--- src/rtl/tow_match_keeper_pkg.sv ---
// Shared types and 7-seg constants for the tug-of-war match keeper.
// All segment patterns are active-low, bit order {g,f,e,d,c,b,a}.
package tow_pkg;

  typedef enum logic [2:0] {
    PLAY,
    HOLD,
    CLEAR,
    WAIT_OFF,
    DONE
  } match_state_e;

  localparam logic [6:0] SEG_OFF = 7'b1111111;

  localparam logic [6:0] SEG_DIGIT [0:9] = '{
    7'b1000000,  // 0
    7'b1111001,  // 1
    7'b0100100,  // 2
    7'b0110000,  // 3
    7'b0011001,  // 4
    7'b0010010,  // 5
    7'b0000010,  // 6
    7'b1111000,  // 7
    7'b0000000,  // 8
    7'b0010000   // 9
  };

  // The winner latch shows the winning player's number as a digit.
  localparam logic [6:0] P1_CODE_DEF = 7'b1111001;
  localparam logic [6:0] P2_CODE_DEF = 7'b0100100;

endpackage

--- src/rtl/tow_match_keeper_if.sv ---
// Bundle between the winner latch / HEX display side and the match keeper.
// master = latch/display side, slave = tow_match_keeper.
interface tow_match_keeper_if;
  logic [6:0] win_code;
  logic       round_reset;
  logic [6:0] score1_seg;
  logic [6:0] score2_seg;
  logic [6:0] winner_seg;
  logic       match_over;
  logic       code_err;

  modport master (
    output win_code,
    input  round_reset, score1_seg, score2_seg, winner_seg, match_over, code_err
  );

  modport slave (
    input  win_code,
    output round_reset, score1_seg, score2_seg, winner_seg, match_over, code_err
  );
endinterface

--- src/rtl/tow_match_keeper_seg7.sv ---
// Combinational 4-bit value to active-low 7-seg digit; values above 9 blank the digit.
module seg7_digit
  import tow_pkg::*;
(
  input  logic [3:0] value,
  output logic [6:0] seg
);

  always_comb begin
    seg = SEG_OFF;
    if (value <= 4'd9) begin
      seg = SEG_DIGIT[value];
    end
  end

endmodule

--- src/rtl/tow_match_keeper.sv ---
// Tracks round wins from the winner-latch code, holds each result, pulses round_reset
// and declares the match winner once a player reaches WINS_TO_MATCH rounds.
module tow_match_keeper
  import tow_pkg::*;
#(
  parameter logic [6:0] P1_CODE       = P1_CODE_DEF,
  parameter logic [6:0] P2_CODE       = P2_CODE_DEF,
  parameter logic [6:0] OFF_CODE      = SEG_OFF,
  parameter int         WINS_TO_MATCH = 3,
  parameter int         HOLD_CYCLES   = 8
) (
  input  logic              clk,
  input  logic              reset,
  tow_match_keeper_if.slave bus
);

  localparam int SW = $clog2(WINS_TO_MATCH + 1);
  localparam int CW = $clog2(HOLD_CYCLES + 1);
  localparam logic [SW-1:0] WINS      = SW'(WINS_TO_MATCH);
  localparam logic [CW-1:0] HOLD_LAST = CW'(HOLD_CYCLES - 1);

  match_state_e  state_reg;
  logic [SW-1:0] score_reg [2];
  logic [CW-1:0] count_reg;
  logic          code_err_reg;
  logic [6:0]    score_seg [2];

  always_ff @(posedge clk or negedge reset) begin
    if (!reset) begin
      state_reg    <= PLAY;
      score_reg[0] <= '0;
      score_reg[1] <= '0;
      count_reg    <= '0;
      code_err_reg <= 1'b0;
    end else begin
      case (state_reg)
        PLAY: begin
          if (bus.win_code == P1_CODE) begin
            score_reg[0] <= score_reg[0] + SW'(1);
            count_reg    <= HOLD_LAST;
            state_reg    <= HOLD;
          end else if (bus.win_code == P2_CODE) begin
            score_reg[1] <= score_reg[1] + SW'(1);
            count_reg    <= HOLD_LAST;
            state_reg    <= HOLD;
          end else if (bus.win_code != OFF_CODE) begin
            code_err_reg <= 1'b1;
          end
        end
        HOLD: begin
          if (count_reg == '0) begin
            state_reg <= CLEAR;
          end else begin
            count_reg <= count_reg - CW'(1);
          end
        end
        CLEAR: begin
          state_reg <= ((score_reg[0] == WINS) || (score_reg[1] == WINS)) ? DONE : WAIT_OFF;
        end
        // A latch code still showing the last winner must not score again.
        WAIT_OFF: begin
          if (bus.win_code == OFF_CODE) begin
            state_reg <= PLAY;
          end
        end
        DONE: begin
          state_reg <= DONE;
        end
        default: begin
          state_reg <= PLAY;
        end
      endcase
    end
  end

  for (genvar gi = 0; gi < 2; gi++) begin : g_score_digit
    seg7_digit u_digit (
      .value (4'(score_reg[gi])),
      .seg   (score_seg[gi])
    );
  end

  // Outputs decode only from registered state so reset clears them immediately.
  assign bus.round_reset = (state_reg == CLEAR) || (state_reg == DONE);
  assign bus.match_over  = (state_reg == DONE);
  assign bus.code_err    = code_err_reg;
  assign bus.score1_seg  = score_seg[0];
  assign bus.score2_seg  = score_seg[1];
  assign bus.winner_seg  = (state_reg != DONE)      ? OFF_CODE :
                           (score_reg[0] == WINS)   ? P1_CODE  : P2_CODE;

endmodule
--- src/flat_wrapper.sv ---
// flat-port wrapper written by rule: the top's interface ports become plain ports
module tow_match_keeper_flat import tow_pkg::*;
#(
  parameter logic [6:0] P1_CODE       = P1_CODE_DEF,
  parameter logic [6:0] P2_CODE       = P2_CODE_DEF,
  parameter logic [6:0] OFF_CODE      = SEG_OFF,
  parameter int         WINS_TO_MATCH = 3,
  parameter int         HOLD_CYCLES   = 8
)
  (clk, reset, bus_win_code, bus_round_reset, bus_score1_seg, bus_score2_seg, bus_winner_seg, bus_match_over, bus_code_err);
  tow_match_keeper_if bus_i ();
  input  logic clk;
  input  logic reset;
  input wire logic [$bits(bus_i.win_code)-1:0] bus_win_code;
  output wire logic [$bits(bus_i.round_reset)-1:0] bus_round_reset;
  output wire logic [$bits(bus_i.score1_seg)-1:0] bus_score1_seg;
  output wire logic [$bits(bus_i.score2_seg)-1:0] bus_score2_seg;
  output wire logic [$bits(bus_i.winner_seg)-1:0] bus_winner_seg;
  output wire logic [$bits(bus_i.match_over)-1:0] bus_match_over;
  output wire logic [$bits(bus_i.code_err)-1:0] bus_code_err;
  assign bus_i.win_code = bus_win_code;
  assign bus_round_reset = bus_i.round_reset;
  assign bus_score1_seg = bus_i.score1_seg;
  assign bus_score2_seg = bus_i.score2_seg;
  assign bus_winner_seg = bus_i.winner_seg;
  assign bus_match_over = bus_i.match_over;
  assign bus_code_err = bus_i.code_err;
  tow_match_keeper #(.P1_CODE(P1_CODE), .P2_CODE(P2_CODE), .OFF_CODE(OFF_CODE), .WINS_TO_MATCH(WINS_TO_MATCH), .HOLD_CYCLES(HOLD_CYCLES)) u_core (.clk(clk), .reset(reset), .bus(bus_i));
endmodule
--- config.mk ---
export PLATFORM = asap7
export DESIGN_NAME = tow_match_keeper_flat
export DESIGN_NICKNAME = d
export VERILOG_FILES = /design/src/rtl/tow_match_keeper_pkg.sv /design/src/rtl/tow_match_keeper_if.sv /design/src/rtl/tow_match_keeper_seg7.sv /design/src/rtl/tow_match_keeper.sv /design/src/flat_wrapper.sv
export SDC_FILE = /design/constraint.sdc
export NUM_CORES = 1
export LEC_CHECK = 0
export BUFFER_PORTS_ARGS = -buffer_cell BUFx2_ASAP7_75t_R
export CAP_MARGIN = 20
export CORE_AREA = 1 1 6.1 6.3
export CORNER = BC
export DETAILED_ROUTE_END_ITERATION = 10
export DIE_AREA = 0 0 7.1 7.3
export PLACE_DENSITY_LB_ADDON = 0.25
export SKIP_CTS_REPAIR_TIMING = 1
export SLEW_MARGIN = 40
export SYNTH_ARGS = -nofsm -noshare
export SYNTH_HDL_FRONTEND = slang
export SYNTH_SLANG_ARGS = --single-unit
--- constraint.sdc ---
# times in ps, capacitances in fF
create_clock -name clk -period 520 [get_ports clk]
set_input_delay 78 -clock clk [delete_from_list [all_inputs] [get_ports clk]]
set_output_delay 78 -clock clk [all_outputs]
set_load 1 [all_outputs]
==> out/qor.csv, run 1 <==
metric,value,unit
grt_max_degree,13,
slowest_delay,59,ps
hold_path.class,register to register,
fin_tns_setup,0,ps
num_antenna_cells,0,
fin_crit,261,ps
worstPathArrival,183,ps
die_height,7.30,µm
synthFlopType,DFFASRHQNx1,
finalWirelength,225,µm
totalPowerFinal,0.214,mW
gp_congestion,0.538,
seqCellArea,4.55,µm²
synth_top_cell_area_share,37.5,%
cts_buffers,3,
clock_sinks,12,
multi_input_area,5.99,µm²
hold_ws,36.6,ps
min_path_cells,1,
reg2reg_depth,4,
synth.avg_cell_area,0.126,µm²
insertion_delay,30,ps
dp.cells,163,
synth_cell_type_count,29,
crit_path_max_fanout,8,
synth.area.top_cells,"DFFASRHQNx1 (37%), BUFx2 (7.2%), NOR2x1 (5.0%), AOI21x1 (4.8%), AND2x2 (4.3%)",
worstMarginPinSlew,54.5,ps
p_leak,8.29,nW
synth_cells,96,
status,completed,
relSlewSlack,83.0,%
power_density,14100,mW/mm²
yosysWarnings,1,
hold_viol,0,
clock-root-buffer,BUFx2,
r2r-end,u_core.count_reg[2],
drive_above_1_share,43.0,%
cts_tree,built,
max_clock_freq,3.83,GHz
dr.pass1.iters,2,
rsz0062_at_grt,false,
start_util,47.1,%
path_cells,INVx1 -> OR3x1 -> AO21x1 -> BUFx2,
synth_commonest_cells,"BUFx2 (12), DFFASRHQNx1 (12), INVx1 (11), NOR2x1 (7), AND2x2 (6)",
drv_cap,0,
drt_iter0_markers,58,
seq_area_frac_synth,37.5,%
critPathLaunchType,register,
rows,19,
setup_violations,0,
grt_pass1_vias,908,
drt-wirelength-per-cell,1.36,µm
core,25.8,µm²
startpoint,u_core.state_reg[0],
slew_viol_final,0,
reg2reg_from,u_core.state_reg[1],
route.detailed.drc,0,
fin_area,15.2,µm²
grt_usage,5.62,%
path_clk_slew,16,ps
io_pins,33,
fin_worst_skew,1.50,ps
vias,921,
end_kind,output pin,
grt_first_pass_wirelength,373,µm
h-tree-depth,1,
post-route-period-util,50.3,%
drtAntennaViolNets,0,
reg2reg_slack,355,ps
place_hpwl,191,µm
dieWidth,7.10,µm
final_cell_count_no_fill,166,
cts_buffer_depth,2,
syn_to_final_growth,25.1,%
irDropWorstVdd,4710,µV
synthesis.area,12.1,µm²
port_buffers,29,
synth_top_area_cell,DFFASRHQNx1,
synth-async-reset-ratio,100,%
worstSetupPathType,register to output pin,
endpoint,bus_winner_seg[3],
nets,139,
cp_slowest_cell,DFFASRHQNx1,
fill_cells,162,
grt.overflow.total,0,
fp.dieArea,51.8,µm²
ys_ff_latch,12,
vias_per_cell,5.55,
cp_data_required_time,442,ps
postPlaceCellArea,15.0,µm²
[layout make-up]
class	count	share of cell area (%)
flip-flops and latches	12	30.0
clock buffers	3	1.44
well taps	38	7.30
tie cells	15	4.32
multi-input cells	57	39.5
repair buffers	29	13.9
inverters	12	3.55
[power breakdown]
part	switching, mW	total (mW)	internal (mW)
clock network	0.0112	0.0190	0.00781
registers	0.0222	0.0717	0.0495
logic	0.0558	0.124	0.0677
[cell families (layout without fill, tap and decap cells)]
kind of cell	after synthesis	count (layout)	synth area share, %
xor+xnor	4	4	5.41
flops	12	12	37.5
simple gates	33	33	25.4
compound gates	20	20	18.6
buf+inv	25	44	12.4
other cells	2	15	0.721
[critical path, delay by kind of cell (launching register included)]
family / cells / cell delay [ps]
buf+inv: 2 / 38
compound gates: 1 / 24
simple gates: 1 / 32
flops: 1 / 59
[metal layers]
| layer | up-vias | global-route usage, % | wire (µm) |
|---|---|---|---|
| M7 | - | 0 | 0 |
| M2 | 491 | 10.9 | 82 |
| M4 | 18 | 2.36 | 17 |
| M3 | 51 | 11.5 | 111 |
| M6 | 0 | 0 | 0 |
| M5 | 0 | 2.82 | 13 |
| M1 | 361 | - | - |
[worst min-delay path by stage]
stage / from / end
final: u_core.count_reg[3] / u_core.count_reg[3]
after global routing: u_core.count_reg[3] / u_core.count_reg[3]
after CTS: u_core.count_reg[3] / u_core.count_reg[3]
after detailed placement: u_core.count_reg[3] / u_core.count_reg[3]
after global placement: u_core.count_reg[3] / u_core.count_reg[3]
after floorplan: u_core.count_reg[3] / u_core.count_reg[3]
[stage by stage]
| step | utilization (%) | worst slack, ps |
|---|---|---|
| 5_1_grt | 58.9 | 252 |
| 3_5_place_dp | 58.1 | 293 |
| 6_report | 58.9 | 259 |
| 2_1_floorplan | - | 291 |
| 3_3_place_gp | 58.1 | 296 |
| 4_1_cts | 58.9 | 259 |
[cell usage in the layout, fill, tap and decap left out, types with 2 or more instances in the layout]
cell / n
XNOR2x2: 2
AND2x2: 6
INVx1: 11
OR3x1: 3
AND5x1: 3
NOR2x1: 7
TIELOx1: 2
AOI21x1: 5
BUFx2: 32
AND3x1: 5
AND4x1: 2
TIEHIx1: 13
DFFASRHQNx1: 12
NAND2x1: 3
OA21x2: 2
AO21x1: 3
OAI22x1: 2
OA211x2: 3
AO21x2: 3
Note: power is estimated with default switching activity, not from simulation.
==> run 2: changes to the inputs <==
ABC_AREA = 1   (was unset)
CORE_AREA = 1 1 6.7 6.9   (was 1 1 6.1 6.3)
DIE_AREA = 0 0 7.7 7.9   (was 0 0 7.1 7.3)
clock period = 270 ps   (was 520 ps; I/O delays follow)
==> run 2 against run 1 <==
Critical path depth up 1. Register-to-register slack got worse by 240 ps. Flip-flop and latch count unchanged. Largest cell class unchanged. Worst hold slack worse by 25 ps. Critical path type unchanged.
==> out/qor.csv, run 2 <==
metric,value,unit
synth_commonest_cells,"NOR2x1 (15), NAND2x1 (13), DFFASRHQNx1 (12), INVx1 (12)",
fin_crit,204,ps
hold_viol,0,
cp_slowest_cell,DFFASRHQNx1,
path_delay_family,flip-flops,
slew_viol_final,0,
crit_buf_inv,3,
clock_sinks,12,
crit_path_max_fanout,5,
synth-async-reset-ratio,100,%
worstMarginPinSlew,48.7,ps
fp.dieArea,60.8,µm²
worstSetupPathType,register to output pin,
final_cell_mix,"BUFx2 (32), NOR2x1 (15), NAND2x1 (13), TIEHIx1 (13)",
synth.avg_cell_area,0.125,µm²
max_clock_freq,4.89,GHz
reg2reg_depth,5,
drt_iter0_markers,8,
fin_worst_skew,1.52,ps
fin_util,57.8,%
p_switching,0.196,mW
power_density,21100,mW/mm²
seq_area_frac_synth,29.8,%
synth.area.top_cells,"DFFASRHQNx1 (30%), NOR2x1 (8.6%), NAND2x2 (7.6%), AOI21x1 (7.6%), NAND2x1 (7.4%)",
synth-compound-area-share,17.6,%
rows,21,
hold_ws,11.7,ps
grt_usage,5.38,%
pwr-share-seq,31.7,%
final_common_cell,BUFx2,
worstPathArrival,164,ps
grt.overflow.total,0,
combPwrFrac,59.2,%
core,32.1,µm²
io_pins,33,
synth.most_common_cell,NOR2x1,
synth_cells,122,
drv_cap,0,
p_leak,10.9,nW
syn_to_final_growth,21.7,%
relSlewSlack,84.8,%
rsz0062_at_grt,false,
swShare,49.8,%
cts_tree,built,
wl_m2,86,µm
totalPowerFinal,0.393,mW
cts_buffers,3,
multi_input_area,8.79,µm²
dieWidth,7.70,µm
num_antenna_cells,0,
synthesis.area,15.3,µm²
synth_cell_type_count,29,
irDropWorstVdd,9080,µV
seqCellArea,4.55,µm²
drive_above_1_share,41.0,%
die_height,7.90,µm
vias,987,
finalWirelength,245,µm
synthFlopType,DFFASRHQNx1,
fill_cells,187,
drtAntennaViolNets,0,
start_util,47.5,%
dr.pass1.iters,2,
fin_tns_setup,0,ps
wl_m3,123,µm
worst-path-stages,5,
hold_path.class,input port to asynchronous set/reset pin,
reg2reg_from,u_core.state_reg[0],
ys_ff_latch,12,
startpoint,u_core.state_reg[2],
synthAdderAreaFrac,0,%
post-route-period-util,75.7,%
gp_congestion,0.482,
grt_first_pass_wirelength,413,µm
synth_top_cell_area_share,29.8,%
clkPwrFrac,9.1,%
synth_comb_area_leader,simple AND/OR/NAND/NOR gates,
yosysWarnings,1,
wl_m4,21,µm
synth_xor_area_share,3.24,%
route.detailed.drc,0,
h-tree-depth,1,
grt_pass1_vias,980,
port_buffers,29,
slowest_delay,50,ps
path_cells,INVx1 -> AND3x1 -> INVx2 -> OR2x2 -> BUFx2,
synthSimpleGateAreaFrac,36.7,%
clock-root-buffer,BUFx2,
cts_buffer_depth,2,
drt-wirelength-per-cell,1.24,µm
status,completed,
vias_per_cell,4.98,
insertion_delay,30,ps
critPathLaunchType,register,
setup_violations,0,
nets,167,
synth_top_area_cell,DFFASRHQNx1,
intPower,0.197,mW
path_clk_slew,15,ps
place_hpwl,209,µm
end_kind,output pin,
cp_data_required_time,230,ps
grt_max_degree,13,
run 2: changes by cell type after synthesis, sizes merged, moves of 4 or more:
| cell | before | now |
|---|---|---|
| AOI21 | 5 | 10 |
| INV | 12 | 20 |
| NAND2 | 3 | 21 |
| NOR2 | 7 | 19 |
| OAI21 | 1 | 6 |
| AND3 | 6 | 2 |
run 2: worst paths after layout:
path | end | slack, ps
min in group clk | u_core.count_reg[2] | 46
setup reg to reg | u_core.count_reg[3] | 112
hold / removal | u_core.count_reg[3] | 12
hold reg to reg | u_core.count_reg[2] | 46
max in group asynchronous | u_core.score_reg[2] | 248
setup / recovery | bus_winner_seg[2] | 66
run 2: cells by family (layout without fill, tap and decap cells):
group / count (synthesis) / in the layout
AO/OA/AOI/OAI: 24 / 24
XOR/XNOR: 3 / 3
buffers and inverters: 31 / 52
flip-flops: 12 / 12
other: 2 / 15
AND/OR/NAND/NOR: 50 / 50
run 2: layout make-up:
type / count / share of cell area [%]
repair buffers: 29 / 11.4
tie cells: 15 / 3.53
flip-flops and latches: 12 / 24.5
clock buffers: 3 / 1.18
inverters: 20 / 5.57
multi-input cells: 77 / 47.3
well taps: 42 / 6.59
run 2: worst reg2reg max path: stages (launching register included):
cell         delay, ps
DFFASRHQNx1         59
AND3x4              30
OAI21x1             16
NOR2x1              18
OAI21x1             12
NAND2x2             11
run 2: layer usage:
layer	GRT usage [%]	part of all wire, %	vias to the layer above
M6	0	0	0
M4	1.98	8.6	21
M3	11.0	50	44
M2	10.4	35	506
M7	0	0	-
M1	-	-	416
M5	2.96	5.7	0
run 2: power groups by stage:
stage | Clock (mW) | Combinational (mW) | Sequential [mW]
6_report | 0.0358 | 0.233 | 0.125
3_5_place_dp | 0 | 0.234 | 0.126
4_1_cts | 0.0373 | 0.235 | 0.124
5_1_grt | 0.0394 | 0.245 | 0.126
2_1_floorplan | 0 | 0.202 | 0.123
3_3_place_gp | 0 | 0.232 | 0.125
run 2: through the flow:
stage / cell area [µm²] / std cells / setup slack (ps)
3_3_place_gp: 18.4 / 195 / 102
4_1_cts: 18.6 / 198 / 64.2
3_5_place_dp: 18.4 / 195 / 99.2
6_report: 18.6 / 198 / 65.7
5_1_grt: 18.6 / 198 / 57.9
2_1_floorplan: 15.8 / 135 / 107
==> run 3: changes to the inputs <==
CORE_AREA = 1 1 6.8 7   (was 1 1 6.7 6.9)
DIE_AREA = 0 0 7.8 8   (was 0 0 7.7 7.9)
clock period = 170 ps   (was 270 ps; I/O delays follow)
==> run 3 against run 2 <==
The run now ends with negative setup slack unresolved. Count of clock-buffer cells in the layout unchanged. Flip-flop and latch count stayed put. Non-clock buffer count increased by 7. Register-to-register slack lost 110 ps. Critical path type unchanged. Critical endpoint unchanged. Largest cell class unchanged. Largest power group unchanged. Highest routed layer unchanged.
==> out/qor.csv, run 3 (same netlist as run 2, synthesis figures left out) <==
metric,value,unit
insertion_delay,30,ps
vias_per_cell,4.99,
critPathLaunchType,register,
reg2reg_slack,6,ps
h-tree-depth,1,
drtAntennaViolNets,0,
relSlewSlack,84.6,%
nets,174,
reg2reg_depth,6,
core,32.5,µm²
num_antenna_cells,0,
cp_data_required_time,145,ps
fin_tns_setup,-1.37,ps
rsz0062_at_grt,true,
max_clock_freq,5.84,GHz
syn_to_final_growth,26.7,%
grt_first_pass_wirelength,443,µm
wl_m4,25,µm
io_pins,33,
place_hpwl,219,µm
clock-root-buffer,BUFx2,
violations,negative setup slack,
dp.cells,196,
totalPowerFinal,0.657,mW
cp_slowest_cell,DFFASRHQNx1,
final_cell_mix,"BUFx2 (31), NOR2x1 (15), NAND2x1 (13), TIEHIx1 (13), DFFASRHQNx1 (12)",
hold_viol,0,
worstSetupPathType,register to output pin,
slew_viol_final,0,
pre_cts_ws,11.7,ps
grt.overflow.total,0,
fin_worst_skew,1.71,ps
post-route-period-util,101,%
cts_buffers,3,
fp.dieArea,62.4,µm²
drt_iter0_markers,28,
worstPathArrival,146,ps
fin_crit,171,ps
final_cell_count_no_fill,205,
gp_congestion,0.476,
p_leak,11.7,nW
setup_ws,-1.37,ps
critPathMostFrequentCell,INVx2,
clock_sinks,12,
dieWidth,7.80,µm
reg2reg_from,u_core.state_reg[0],
power_density,33900,mW/mm²
drt-wirelength-per-cell,1.24,µm
hold_path.class,input port to asynchronous set/reset pin,
finalWirelength,254,µm
crit_buf_inv,3,
wl_m3,130,µm
path_clk_slew,16,ps
cts_buffer_depth,2,
path_cells,INVx2 -> AND3x4 -> INVx2 -> OR2x2 -> BUFx3,
slowest_delay,48,ps
drv_cap,0,
grt_max_degree,13,
dr.pass1.iters,2,
crit_path_max_fanout,5,
rows,21,
irDropWorstVdd,15200,µV
die_height,8,µm
path_delay_family,flip-flops,
wl_m2,83,µm
port_buffers,29,
worstMarginPinSlew,49.3,ps
cts_tree,built,
grt_pass1_vias,1055,
grt_usage,5.47,%
start_util,47.1,%
fill_cells,194,
route.detailed.drc,0,
r2r-end,u_core.count_reg[3],
final_common_cell,BUFx2,
vias,1023,
drive_above_1_share,45.4,%
setup_violations,1,
status,"finished, violations left",
end_kind,output pin,
## run 3: changes by cell type in the layout (fill, tap and decap cells not counted), sizes merged
cell / delta
BUF: +7
## run 3: how the worst max path moves through the flow
stage | cells after the start | start | end
6_report | 5 | u_core.state_reg[2] | bus_winner_seg[2]
3_5_place_dp | 5 | u_core.state_reg[0] | u_core.count_reg[3]
3_3_place_gp | 5 | u_core.state_reg[0] | u_core.count_reg[3]
5_1_grt | 3 | u_core.state_reg[0] | bus_winner_seg[4]
4_1_cts | 5 | u_core.state_reg[2] | bus_winner_seg[2]
2_1_floorplan | 5 | u_core.state_reg[0] | u_core.count_reg[3]
## run 3: where the power goes
group	switching [mW]	internal [mW]	leakage [nW]
Combinational	0.236	0.172	10.2
Sequential	0.0497	0.142	1.40
Clock	0.0339	0.0239	0.130
Total	0.320	0.338	11.7
## run 3: per-stage QoR
step                      hold slack, ps  util [%]  instance area (µm²)
after CTS                          -1.96      57.5                 18.7
after detailed placement            29.9      56.9                 18.5
final                               7.72      59.7                 19.4
after global routing                8.30      59.7                 19.4
after floorplan                     8.60         -                 15.8
after global placement              29.5      56.9                 18.5
## run 3: cell type report
type	instances	area, µm²	area share [%]
Multi-Input combinational cell	77	8.91	46.0
Sequential cell	12	4.55	23.5
Timing Repair Buffer	36	2.74	14.2
Tap cell	42	1.22	6.33
Inverter	20	1.06	5.50
Tie cell	15	0.656	3.39
Clock buffer	3	0.219	1.13
## run 3: per-layer routing
layer | up-vias | part of all wire, % | GRT usage (%)
M1 | 429 | - | -
M2 | 530 | 33 | 10.8
M3 | 43 | 51 | 11.0
M4 | 21 | 9.8 | 2.17
M5 | 0 | 5.9 | 2.85
M6 | 0 | 0 | 0
M7 | - | 0 | 0
